### config.mk
export PLATFORM = ihp-sg13g2
export DESIGN_NAME = ic74x153_scan_reader
export DESIGN_NICKNAME = d
export VERILOG_FILES = /design/src/rtl/ic74x153_scan_reader.sv
export SDC_FILE = /design/constraint.sdc
export NUM_CORES = 1
export LEC_CHECK = 0
export BUFFER_PORTS_ARGS = -buffer_cell sg13g2_buf_1
export CORE_AREA = 24 24 87 90
export CTS_CLUSTER_DIAMETER = 200
export DETAILED_ROUTE_END_ITERATION = 8
export DIE_AREA = 0 0 111 114
export PLACE_DENSITY = 0.67
export SLEW_MARGIN = 30
export SYNTH_ARGS = -nofsm -noshare
export SYNTH_HDL_FRONTEND = slang
export SYNTH_SLANG_ARGS = --single-unit
### constraint.sdc
create_clock -name i_clk -period 1.6 [get_ports i_clk]
set_input_delay 0.4 -clock i_clk [delete_from_list [all_inputs] [get_ports i_clk]]
set_output_delay 0.4 -clock i_clk [all_outputs]
set_load 0.005 [all_outputs]
### src/rtl/ic74x153_scan_reader.sv
// Scan sequencer for a 74x153 dual 4-to-1 mux. Walks the four addresses, samples both
// mux outputs after SETTLE cycles at each address, and publishes two 4-bit words.
module ic74x153_scan_reader #(
    parameter int SETTLE       = 1,
    parameter bit AUTO_RESTART = 1'b0
) (
    input  logic       i_clk,
    input  logic       i_rst,
    input  logic       i_start,
    output logic       o_sel_hi,
    output logic       o_sel_lo,
    output logic       o_g1,
    output logic       o_g2,
    input  logic       i_y1,
    input  logic       i_y2,
    output logic [3:0] o_q1,
    output logic [3:0] o_q2,
    output logic       o_valid,
    output logic       o_busy
);

    localparam logic [0:0] ST_IDLE = 1'b0;
    localparam logic [0:0] ST_SCAN = 1'b1;
    localparam logic [3:0] CNT_RELOAD = 4'(SETTLE - 1);

    if (SETTLE < 1) begin : g_bad_settle
        $error("ic74x153_scan_reader: SETTLE must be at least 1");
    end

    logic [0:0] r_state;
    logic [1:0] r_addr;
    logic [3:0] r_cnt;
    logic [3:0] r_s1;
    logic [3:0] r_s2;
    logic [3:0] r_q1;
    logic [3:0] r_q2;
    logic       r_valid;
    logic       w_scanning;

    assign w_scanning = (r_state == ST_SCAN);

    always_ff @(posedge i_clk or posedge i_rst) begin
        if (i_rst) begin
            r_state <= ST_IDLE;
            r_addr  <= 2'd0;
            r_cnt   <= 4'd0;
            r_s1    <= 4'd0;
            r_s2    <= 4'd0;
            r_q1    <= 4'd0;
            r_q2    <= 4'd0;
            r_valid <= 1'b0;
        end else begin
            r_valid <= 1'b0;
            case (r_state)
                ST_IDLE: begin
                    if (i_start) begin
                        r_state <= ST_SCAN;
                        r_addr  <= 2'd0;
                        r_cnt   <= CNT_RELOAD;
                    end
                end
                ST_SCAN: begin
                    if (r_cnt != 4'd0) begin
                        r_cnt <= r_cnt - 4'd1;
                    end else begin
                        r_s1[r_addr] <= i_y1;
                        r_s2[r_addr] <= i_y2;
                        if (r_addr != 2'd3) begin
                            r_addr <= r_addr + 2'd1;
                            r_cnt  <= CNT_RELOAD;
                        end else begin
                            // The last sample bypasses the shadow so q is complete on this edge.
                            r_q1    <= {i_y1, r_s1[2:0]};
                            r_q2    <= {i_y2, r_s2[2:0]};
                            r_valid <= 1'b1;
                            r_addr  <= 2'd0;
                            if (AUTO_RESTART) begin
                                r_cnt <= CNT_RELOAD;
                            end else begin
                                r_state <= ST_IDLE;
                                r_cnt   <= 4'd0;
                            end
                        end
                    end
                end
                default: r_state <= ST_IDLE;
            endcase
        end
    end

    // Select pins come straight from the address flops so the mux never sees a decode glitch.
    assign o_sel_hi = r_addr[1];
    assign o_sel_lo = r_addr[0];
    assign o_g1     = ~w_scanning;
    assign o_g2     = ~w_scanning;
    assign o_busy   = w_scanning;
    assign o_q1     = r_q1;
    assign o_q2     = r_q2;
    assign o_valid  = r_valid;

endmodule

==> Word-level counts from Yosys, hierarchy flattened <==
Cells that the tools add are included.
W data, S select, Z words.
{ "totals": {"out_inout_bits": 14, "wordCells": 41, "reg_bits": 24, "input_bits": 5} }
{ "classes": {"n_mux": 18, "n_addsub": 2, "bitwise_logic": 3, "reduce_logical": 5, "n_lt_le_gt_ge": 2, "n_eq_ne": 3} }
{ "op_table": {"columns": ["op", "n"], "rows": [
  ["$bwmux W4", 2],
  ["$mux W4", 2],
  ["$pmux W4 S2", 1],
  ["$mux W1", 7],
  ["$mux W2", 3],
  ["$ne A2 B2 Y1 const B", 3],
  ["$pmux W2 S2", 1],
  ["$reduce_and A2 Y1", 2],
  ["$reduce_bool A4 Y1", 1],
  ["$sub A4 B1 Y4 const B", 1],
  ["$lt A2 B3 Y1 const B", 1],
  ["$not A1 Y1", 3],
  ["$reduce_and A3 Y1", 1],
  ["$add A2 B1 Y2 const B", 1],
  ["$demux W1 S2", 1],
  ["$ge A2 B1 Y1 const B", 1],
  ["$pmux W1 S2", 1],
  ["$logic_and A1 B1 Y1", 1]
]} }

==> Logic depth before layout (Yosys ltp) <==
Gate-level depths: netlist of the first run.
{ "depth": {"ltp_word": 5, "mapped_depth": 4, "depth_no_buf": 3} }

==> Worst setup path before layout of the first run <==
OpenSTA, ideal clock, no wires.
{ "synth_timing": {"path_type": "register to register", "from": "reg r_cnt[0]", "to": "reg r_s1[2]", "t_required_ns": 1.482, "slack_ns": 0.699, "arrival_ns": 0.783, "n_path_buf": 0, "path_stages_with_launch": 4, "period_less_slack_ns": 0.901, "setup_ns": 0.118, "cell_sequence": "dfrbpq_1 -> or4_2 -> or4_1 -> mux2_1"} }
{ "synth_between": {"elab_chain_len": 3} }
{ "synth_rtl": {"columns": ["element", "line_no", "rtl"], "rows": [
  ["start, declared", "32", "logic [3:0] r_cnt;"],
  ["start signal, assigned", "64", "r_cnt <= r_cnt - 4'd1;"],
  ["$reduce_bool A4 Y1", "63", "if (r_cnt != 4'd0) begin"],
  ["$not A1 Y1 (no line)", null, null],
  ["$reduce_and A2 Y1 (no line)", null, null],
  ["end signal, assigned by index", "66", "r_s1[r_addr] <= i_y1;"],
  ["end, declared", "33", "logic [3:0] r_s1;"]
]} }
No other way between the ends.
A chain may end at the register's enable or synchronous reset.

==> Worst setup path in the final report of the first run <==
{ "layout_timing": {"from": "reg r_state (netlist: o_busy)", "to": "out o_g1"} }
{ "layout_between": {"elab_chain_len": 1} }
{ "layout_rtl": {"columns": ["element", "line_no", "rtl"], "rows": [
  ["start, declared", "30", "logic [0:0] r_state;"],
  ["start signal, assigned", "44", "r_state <= ST_IDLE;"],
  ["start signal, assigned", "57", "r_state <= ST_SCAN;"],
  ["start signal, assigned", "80", "r_state <= ST_IDLE;"],
  ["$not A1 Y1", "94", "assign o_g1 = ~w_scanning;"],
  ["end, declared", "12", "output logic o_g1,"]
]} }
No other way between the ends.

==> results of run 1 <==
[path summary, 6_finish.rpt]
path                           end  slack, ps  depth (start not counted)
max                           o_g1        370                          3
min                        o_q2[0]        320                          1
max reg2reg                o_q1[1]        390                          4
min reg2reg                o_q2[0]        320                          1
max in group asynchronous  r_s2[0]        740                          3
min in group asynchronous  o_q1[3]        560                          2
[sequential cells by signal, summed over array words and instances, names as in the netlist]
name / flops
o_busy: 1
o_q1: 4
o_q2: 4
o_valid: 1
r_addr: 2
r_cnt: 4
r_s1: 3
r_s2: 3
[per-layer routing]
metal / wire (um) / part of all wire, %
Metal3: 1168 / 43
Metal5: 0 / 0
Metal4: 0 / 0
Metal2: 1523 / 57
[power by group through the flow]
stage	Combinational [mW]	Clock, mW	Sequential [mW]
final	0.435	0.174	1.13
after global routing	0.483	0.202	1.15
after global placement	0.438	0	1.14
after detailed placement	0.448	0	1.15
after floorplan	0.301	0	1.13
after CTS	0.448	0.182	1.13
[layout by cell type (no fill, tap or decap)]
cell type        synthesis  layout
sg13g2_nand2_1           1       1
sg13g2_nand3_1           1       1
sg13g2_buf_1             2      23
sg13g2_and4_1            1       1
sg13g2_nor4_2            2       2
sg13g2_dfrbpq_1         22      22
sg13g2_nand4_1           2       2
sg13g2_a21oi_1           3       3
sg13g2_or4_2             1       1
sg13g2_buf_2             0       5
sg13g2_nand2b_1          1       1
sg13g2_or4_1             2       2
sg13g2_o21ai_1           4       4
sg13g2_nor2_1            5       5
sg13g2_inv_1             7       9
sg13g2_nor2b_1           1       1
sg13g2_a221oi_1          1       1
sg13g2_mux2_1           15      15
sg13g2_or2_1             1       1
sg13g2_nor3_1            3       3
[Yosys cell counts]
cell	instances
sg13g2_dfrbpq_1	22
sg13g2_mux2_1	15
sg13g2_inv_1	7
sg13g2_nor2_1	5
sg13g2_o21ai_1	4
sg13g2_a21oi_1	3
sg13g2_nor3_1	3
sg13g2_buf_1	2
sg13g2_nand4_1	2
sg13g2_nor4_2	2
sg13g2_or4_1	2
sg13g2_a221oi_1	1
sg13g2_and4_1	1
sg13g2_buf_4	1
sg13g2_nand2_1	1
sg13g2_nand2b_1	1
sg13g2_nand3_1	1
sg13g2_nor2b_1	1
sg13g2_or2_1	1
sg13g2_or4_2	1
[layout make-up]
type	instances	area (um^2)
multi-input combinational	44	582.4
clock inverter	2	10.89
fill	212	1882
clock buffer	5	45.36
inverter	7	38.10
sequential	22	1078
timing repair buffer	23	166.9
[cell families (layout without fill, tap and decap cells)]
logic type | Yosys count | count (layout)
flip-flops | 22 | 22
AND/OR/NAND/NOR | 21 | 21
multiplexers | 15 | 15
buffers and inverters | 10 | 37
AO/OA/AOI/OAI | 8 | 8
[stage by stage]
step	power [mW]	instances	instance area, um^2	utilization [%]
final	1.737	103	1921	50.52
after global routing	1.835	103	1921	50.52
after CTS	1.764	103	1921	50.52
after detailed placement	1.594	96	1865	49.05
after global placement	1.581	96	1865	49.05
after floorplan	1.434	76	1727	-
==> impl_metrics.env, run 1 <==
export IMPL_yosys_area_share_xor_xnor_pct=0
export IMPL_postSynthRegisterBits=22
export IMPL_fmax_ghz=0.8115
export IMPL_setup_worst_path_start="o_busy"
export IMPL_finalWirelength_um=2692
export IMPL_slew_limit_headroom_pct=90.94
export IMPL_port_buffer_count=18
export IMPL_max_cap_viol_count=0
export IMPL_holdWs_ps=321.5
export IMPL_seq_power_share_pct=65.0
export IMPL_timing_critical_path_to_type="output port"
export IMPL_routabilityCongestion=0.4934
export IMPL_floorplan_io_pins=19
export IMPL_drt_antenna_violating_nets=0
export IMPL_min_delay_start="r_s2[0]"
export IMPL_critical_path_slowest_cell="sg13g2_dfrbpq_1"
export IMPL_insertion_delay_ps=190
export IMPL_cts_tree="done"
export IMPL_overflow=0
export IMPL_netlist_area_before_placement_mm2=0.001727
export IMPL_internal_power_mw=1.368
export IMPL_timing_max_transition_violations_final=0
export IMPL_clock_path_buffers=2
export IMPL_ys_types=20
export IMPL_timing_critical_path_cells="buf_1, inv_1, buf_1"
export IMPL_floorplan_die_height_um=114
export IMPL_critPathBufInv=3
export IMPL_power_static_leakage_nw=127.9
export IMPL_worstPathRequired_ps=1200
export IMPL_hold_viol_final=0
export IMPL_grt_antenna_before_repair=0
export IMPL_setup_violations_final=0
export IMPL_first_pass_grt_wire_length_um=4190
export IMPL_clk_tree_root_cell="sg13g2_buf_2"
export IMPL_die_area_mm2=0.01265
export IMPL_timing_final_crit_share_pct=77.02
export IMPL_dominant_combinational_cell_family_by_area_after_synthesis="multiplexers"
export IMPL_synth_yosys_seq_area_share_pct=62.39
export IMPL_cts_setup_buffers=0
export IMPL_status="finished, final reports clean"
export IMPL_place_worst_setup_slack_ps=416.7
export IMPL_critical_path_top_delay_family="buffers and inverters"
export IMPL_vias_cell=5.845
export IMPL_cts_sink_count=22
export IMPL_initial_core_util_pct=45.42
export IMPL_synth_compound_area_share_pct=4.517
export IMPL_netSwitchingPower_uw=369.0
export IMPL_synth_net_count=81
export IMPL_place_detailed_hpwl_um=2123
export IMPL_dieWidth_um=111
export IMPL_critical_path_top_cell_by_count="sg13g2_buf_1"
export IMPL_grtUsagemetal4_pct=0
export IMPL_grt_metal3_usage_pct=4.859
export IMPL_num_antenna_cells=0
export IMPL_p_per_area_mw_per_mm2=904.1
export IMPL_synth_warning_count=1
export IMPL_drcViolationCount=0
export IMPL_path_clk_slew_ps=70
export IMPL_grt_max_degree=9
export IMPL_grt_metal2_usage_pct=8.330
export IMPL_synth_area_leader="sg13g2_dfrbpq_1"
export IMPL_yosys_mux_area_fraction_pct=15.76
export IMPL_syn_inst=76
export IMPL_grtUsageTotal_pct=3.180
export IMPL_postCtsResizedCells=0
export IMPL_route_vias_total=602
export IMPL_post_route_min_period_ps=1232
export IMPL_peakVddDrop_mv=4.554
export IMPL_tritoncts_num_buffers=5
export IMPL_synth_simple_gate_area_share_pct=13.45
export IMPL_worstSetupPathType="reg2out"
export IMPL_post_route_cells_drive_above_1_share_pct=7.767
export IMPL_p_clk_share_pct=10.0
export IMPL_htree_levels=2
export IMPL_worst_slew_pin_transition_ps=227.3
export IMPL_grt_setup_unrepaired="no"
export IMPL_setup_total_negative_slack_ps=0
export IMPL_critical_path_launch_point_type="flop"
export IMPL_detail_route_iter0_violations=29
export IMPL_area_delta_synth_final_pct=11.24
export IMPL_routedWlPerCell_um=26.14
export IMPL_synth_top_cell_area_share_pct=62.39
export IMPL_holdBufCountCts=0
export IMPL_timing_final_ws_setup_ps=367.8
export IMPL_busiest_layer="Metal2"
export IMPL_crit_reg2reg_launch="r_cnt[0]"
export IMPL_syn_avg_cell_area_um2=22.73
export IMPL_max_stage_delay_ps=200
export IMPL_tapcell_inserted=0
export IMPL_sw_frac_of_total_pct=21.24
export IMPL_detailedRoute_firstPassIterationCount=4
export IMPL_number_of_cell_rows=16
export IMPL_dominant_cells_by_area_after_synthesis="sg13g2_dfrbpq_1 (62%), sg13g2_mux2_1 (16%), sg13g2_nor4_2 (2.5%)"
export IMPL_pwr_share_comb_pct=25.0
export IMPL_hold_class="reg2reg"
export IMPL_drv_fanout=0
export IMPL_critical_path_max_fanout=8
export IMPL_placeableCoreArea_mm2=0.003803
export IMPL_final_setup_skew_ps=10.54
export IMPL_cp_data_arrival_time_ps=830
export IMPL_grt_pass1_vias=664
export IMPL_nets=108
Note: power is estimated with default switching activity, not from simulation.
==> run 2, diff against run 1 <==
ABC_AREA = 1   (was default)
PLACE_DENSITY = 0.69   (was 0.67)
clock period = 1.1 ns   (was 1.6 ns; I/O delays follow)
==> run 2 against run 1 <==
  * Die area did not move
  * Area after synthesis fell by 1.4%
  * Clock power rose by 51%
  * First-iteration DRC count rose to 2.6 times the previous value
  * Power rose by 51%
  * Core utilization rose by 0.43 points
  * Sequential share of layout area fell by 0.47 points
  * Final cell count rose by 31%
  * Cell area rose by 0.85%
  * Critical path depth rose by 3
  * Global-route usage rose by 0.13 points
==> impl_metrics.env, run 2 <==
export IMPL_critical_path_slowest_cell="sg13g2_dfrbpq_1"
export IMPL_placeableCoreArea_mm2=0.003803
export IMPL_status="finished, final reports clean"
export IMPL_route_vias_total=736
export IMPL_cp_depth=6
export IMPL_synth_top_cell_area_share_pct=63.26
export IMPL_synth_area_leader="sg13g2_dfrbpq_1"
export IMPL_syn_avg_cell_area_um2=16.54
export IMPL_timing_final_crit_share_pct=91.10
export IMPL_final_cells=135
export IMPL_routedWlPerCell_um=20.50
export IMPL_clk_tree_root_cell="sg13g2_buf_2"
export IMPL_max_stage_delay_ps=230
export IMPL_tapcell_inserted=0
export IMPL_timing_max_transition_violations_final=0
export IMPL_worst_r2r_path_depth=6
export IMPL_setup_violations_final=0
export IMPL_finalWirelength_um=2767
export IMPL_regToRegSetupSlack_ps=100
export IMPL_critical_path_launch_point_type="flop"
export IMPL_synth_yosys_seq_area_share_pct=63.26
export IMPL_setup_worst_path_start="r_cnt[0]"
export IMPL_holdBufCountCts=0
export IMPL_worst_slew_pin_transition_ps=218.4
export IMPL_metal3WireLength_um=1279
export IMPL_floorplan_io_pins=19
export IMPL_num_antenna_cells=0
export IMPL_timing_critical_path_cells="nor2_2, nand3_1, nor2_2, nand2_2, buf_1, o21ai_1"
export IMPL_p_per_area_mw_per_mm2=1349
export IMPL_synthFlopType="sg13g2_dfrbpq_1"
export IMPL_hold_viol_final=0
export IMPL_dieWidth_um=111
export IMPL_timing_critical_path_to_type="flop"
export IMPL_worstSetupPathType="reg2reg"
export IMPL_yosys_cell_count_top_type="sg13g2_nand2_1"
export IMPL_detail_route_iter0_violations=74
export IMPL_synth_warning_count=1
export IMPL_critical_path_max_fanout=8
export IMPL_routabilityCongestion=0.4848
export IMPL_grt_pass1_vias=677
export IMPL_htree_levels=2
export IMPL_grtUsageTotal_pct=3.311
export IMPL_synth_net_count=108
export IMPL_final_util_pct=50.95
export IMPL_path_clk_slew_ps=70
export IMPL_slew_limit_headroom_pct=91.29
export IMPL_dominant_cells_by_area_after_synthesis="sg13g2_dfrbpq_1 (63%), sg13g2_nand2_1 (12%), sg13g2_o21ai_1 (8.0%)"
export IMPL_netlist_area_before_placement_mm2=0.001704
export IMPL_layout_cells_most_common_list="sg13g2_nand2_1 (27), sg13g2_buf_1 (27), sg13g2_dfrbpq_1 (22)"
export IMPL_post_route_cells_drive_above_1_share_pct=6.667
export IMPL_vias_cell=5.452
export IMPL_metal4WireLength_um=71
export IMPL_fmax_ghz=0.9979
export IMPL_worstPathRequired_ps=1170
export IMPL_nets=140
export IMPL_cts_sink_count=22
export IMPL_endpoint="o_q1[0]"
export IMPL_critical_path_top_delay_family="simple AND/OR/NAND/NOR gates"
export IMPL_floorplan_die_height_um=114
export IMPL_number_of_cell_rows=16
export IMPL_hold_class="in2reg"
export IMPL_drt_antenna_violating_nets=0
export IMPL_clock_path_buffers=2
export IMPL_cp_data_arrival_time_ps=1070
export IMPL_yosys_top_cells_count="sg13g2_nand2_1 (28), sg13g2_dfrbpq_1 (22), sg13g2_inv_1 (18)"
export IMPL_detailedRoute_firstPassIterationCount=4
export IMPL_grt_max_degree=9
export IMPL_peakVddDrop_mv=5.636
export IMPL_cts_tree="done"
export IMPL_post_route_min_period_ps=1002
export IMPL_finalPower_mw=2.615
export IMPL_initial_core_util_pct=44.80
export IMPL_area_delta_synth_final_pct=13.74
export IMPL_rr_endpoint="o_q1[0]"
export IMPL_ys_types=13
export IMPL_numPlacedInstances=125
export IMPL_tritoncts_num_buffers=5
export IMPL_final_setup_skew_ps=7.417
export IMPL_critPathBufInv=1
export IMPL_overflow=0
export IMPL_die_area_mm2=0.01265
export IMPL_insertion_delay_ps=200
export IMPL_grt_antenna_before_repair=0
export IMPL_critical_path_top_cell_by_count="sg13g2_nor2_2"
export IMPL_power_static_leakage_nw=120.8
export IMPL_first_pass_grt_wire_length_um=4327
export IMPL_max_cap_viol_count=0
export IMPL_grt_setup_unrepaired="yes"
export IMPL_crit_reg2reg_launch="r_cnt[0]"
export IMPL_syn_inst=103
export IMPL_drcViolationCount=0
export IMPL_port_buffer_count=18
export IMPL_wl_metal2_um=1416
export IMPL_setup_total_negative_slack_ps=0
export IMPL_postSynthRegisterBits=22
export IMPL_place_detailed_hpwl_um=2189
export IMPL_drv_fanout=0
-- run 2: changes by cell type in the layout (fill, tap and decap cells not counted), moves of 4 or more --
cell	before	now
sg13g2_nand2_1	1	27
sg13g2_mux2_1	15	0
sg13g2_inv_1	9	20
sg13g2_o21ai_1	4	15
sg13g2_nand3_1	1	6
sg13g2_buf_1	23	27
-- run 2: worst min-delay path, stage by stage --
cell            delay [ps]
sg13g2_buf_1            70
sg13g2_nand3_1          50
sg13g2_nand2_1          40
-- run 2: worst min path at each step --
| stage | to | slack (ps) | start | depth (start not counted) |
|---|---|---|---|---|
| 2_1_floorplan | r_cnt[3] | 250 | r_cnt[3] | 2 |
| 3_3_place_gp | r_cnt[3] | 270 | r_cnt[3] | 2 |
| 3_5_place_dp | r_s1[0] | 280 | r_s1[0] | 2 |
| 4_1_cts | r_s1[0] | 260 | i_y1 | 3 |
| 5_1_grt | r_s1[0] | 250 | i_y1 | 3 |
| 6_report | r_s2[0] | 270 | i_y2 | 3 |
-- run 2: what timing repair did --
action,CTS,global route
setup buffers,0,3
endpoints found under the setup margin,0,8
gates resized for setup,0,1
-- run 2: layout make-up --
cell class	count	area, um^2
Timing Repair Buffer	27	196.0
Inverter	18	97.98
Sequential cell	22	1078
Fill cell	236	1865
Multi-Input combinational cell	61	509.8
Clock inverter	2	10.89
Clock buffer	5	45.36
-- run 2: per-layer routing --
layer	share of wire, %	GRT usage [%]	up-vias
Metal5	0	0	-
Metal4	2.6	0.03857	0
Metal3	46	5.314	21
Metal2	51	8.292	316
Metal1	-	-	399
-- run 2: where the power goes --
part | switching (mW) | internal, mW
sequential | 0.144 | 1.56
combinational | 0.374 | 0.270
clock | 0.167 | 0.0963
total | 0.685 | 1.93
-- run 2: stage by stage --
step           hold WS, ps  cell area, um^2  setup slack [ps]
2_1_floorplan        254.0             1704             160.7
3_3_place_gp         265.7             1856             139.6
3_5_place_dp         280.2             1856             95.94
4_1_cts              255.8             1912             76.99
5_1_grt              250.0             1938            -42.12
6_report             265.0             1938             97.86
-- run 2: cells by family after synthesis --
family                 Yosys count  synth area share (%)
buffers and inverters           20                 7.029
AND/OR/NAND/NOR                 43                 19.81
AO/OA/AOI/OAI                   17                 9.052
XOR/XNOR                         1                0.8520
flip-flops                      22                 63.26
==> run 3, diff against run 2 <==
ABC_AREA = default   (was 1)
PLACE_DENSITY = 0.7   (was 0.69)
==> run 3 against run 2 <==
  * Final cell count fell by 21%
  * Count of clock-buffer cells in the layout stayed put
  * Maximum frequency down 2.8%
  * Clock power is 4% lower
  * Power decreased by 3.0%
  * Non-clock buffer count shrank 1
==> impl_metrics.env, run 3 (synthesis gave the netlist of run 1 again) <==
export IMPL_clk_tree_root_cell="sg13g2_buf_2"
export IMPL_fmax_ghz=0.9702
export IMPL_floorplan_io_pins=19
export IMPL_route_vias_total=637
export IMPL_number_of_cell_rows=16
export IMPL_power_static_leakage_nw=124.0
export IMPL_finalWirelength_um=2789
export IMPL_worstSetupPathType="reg2reg"
export IMPL_cp_data_arrival_time_ps=1100
export IMPL_port_buffer_count=18
export IMPL_path_clk_slew_ps=60
export IMPL_timing_final_crit_share_pct=93.70
export IMPL_hold_class="in2reg"
export IMPL_tapcell_inserted=0
export IMPL_num_antenna_cells=0
export IMPL_peakVddDrop_mv=5.780
export IMPL_grt_pass1_vias=666
export IMPL_initial_core_util_pct=45.42
export IMPL_detailedRoute_firstPassIterationCount=4
export IMPL_die_area_mm2=0.01265
export IMPL_slew_limit_headroom_pct=90.65
export IMPL_final_setup_skew_ps=5.295
export IMPL_first_pass_grt_wire_length_um=4348
export IMPL_filler_cell_count=216
export IMPL_drv_fanout=0
export IMPL_nets=111
export IMPL_timing_critical_path_cells="nor4_2, nand4_1, buf_1, mux2_1"
export IMPL_status="finished, final reports clean"
export IMPL_tritoncts_num_buffers=5
export IMPL_routabilityCongestion=0.5004
export IMPL_area_delta_synth_final_pct=13.97
export IMPL_hold_viol_final=0
export IMPL_critical_path_launch_point_type="flop"
export IMPL_max_stage_delay_ps=230
export IMPL_placeableCoreArea_mm2=0.003803
export IMPL_finalPower_mw=2.537
export IMPL_multi_input_comb_area_um2=582.4
export IMPL_worstPathRequired_ps=1170
export IMPL_dieWidth_um=111
export IMPL_cts_tree="done"
export IMPL_post_route_cells_drive_above_1_share_pct=13.21
export IMPL_p_clk_share_pct=9.9
export IMPL_grt_antenna_before_repair=0
export IMPL_critical_path_max_fanout=7
export IMPL_insertion_delay_ps=190
export IMPL_vias_cell=6.009
export IMPL_routedWlPerCell_um=26.31
export IMPL_cts_sink_count=22
export IMPL_layout_cells_most_common="sg13g2_buf_1"
export IMPL_netSwitchingPower_uw=539.3
export IMPL_max_cap_viol_count=0
export IMPL_timing_max_transition_violations_final=0
export IMPL_p_per_area_mw_per_mm2=1289
export IMPL_layout_cells_most_common_list="sg13g2_buf_1 (22), sg13g2_dfrbpq_1 (21), sg13g2_mux2_1 (15)"
export IMPL_clock_path_buffers=2
export IMPL_seq_power_share_pct=65.3
export IMPL_sw_frac_of_total_pct=21.26
export IMPL_htree_levels=2
export IMPL_grtUsageTotal_pct=3.262
export IMPL_grt_setup_unrepaired="no"
export IMPL_setup_violations_final=0
export IMPL_internal_power_mw=1.998
export IMPL_pwr_share_comb_pct=24.7
export IMPL_place_detailed_hpwl_um=2223
export IMPL_holdBufCountCts=0
export IMPL_drt_antenna_violating_nets=0
export IMPL_critical_path_slowest_cell="sg13g2_dfrbpq_1"
export IMPL_overflow=0
export IMPL_final_seq_area_mm2=0.001080
export IMPL_grt_max_degree=9
export IMPL_worst_slew_pin_transition_ps=234.4
export IMPL_floorplan_die_height_um=114
export IMPL_post_route_min_period_ps=1031
export IMPL_setup_total_negative_slack_ps=0
export IMPL_detail_route_iter0_violations=80
export IMPL_drcViolationCount=0
export IMPL_timing_critical_path_to_type="flop"
==> run 3: per-layer routing <==
metal	vias up	track usage [%]	wire, um
Metal5	-	0	0
Metal4	0	0	18
Metal3	8	5.200	1249
Metal2	285	8.253	1521
Metal1	344	-	-
==> run 3: power by group through the flow <==
stage,clock (mW),sequential [mW],combinational [mW]
2_1_floorplan,0,1.65,0.438
3_3_place_gp,0,1.67,0.630
3_5_place_dp,0,1.68,0.647
4_1_cts,0.263,1.66,0.648
5_1_grt,0.292,1.69,0.705
6_report,0.252,1.66,0.628
==> run 3: worst max-delay path: cells and delay by family, from the launching register on <==
kind / cells / cell delay (ps)
buffers and inverters: 1 / 190
DFF: 1 / 230
muxes: 1 / 170
and+or+nand+nor: 2 / 320
==> run 3: final cells by class <==
class / instances / share of cell area (%)
Sequential cell: 22 / 54.84
Multi-Input combinational cell: 44 / 29.59
Timing Repair Buffer: 26 / 10.69
Clock buffer: 5 / 2.304
Inverter: 7 / 2.028
Clock inverter: 2 / 0.5530
==> run 3: final timing paths <==
path | slack (ps) | depth (start not counted) | endpoint | start
max | 70 | 4 | o_q1[3] | r_cnt[2]
min | 300 | 2 | r_cnt[3] | i_start
max reg2reg | 70 | 4 | o_q1[3] | r_cnt[2]
min reg2reg | 320 | 1 | o_q1[2] | o_q1[2]
max in group asynchronous | 100 | 5 | o_q1[1] | i_rst
min in group asynchronous | 450 | 2 | r_s1[0] | i_rst
==> run 3: what timing repair did <==
action,CTS,global route
resized for setup,1,4
setup buffers,0,0
pin swaps,0,1
endpoints found under the setup margin,8,7
==> run 3: per-stage QoR <==
step	area [um^2]	std cells	utilization, %	setup slack, ps	hold WS [ps]
4_1_cts	1961	106	51.57	42.87	300.6
3_3_place_gp	1889	97	49.67	99.91	304.6
3_5_place_dp	1903	99	50.05	-203.3	310.0
6_report	1969	106	51.77	69.32	299.5
2_1_floorplan	1727	76	-	199.1	284.0
5_1_grt	1969	106	51.77	3.327	300.7
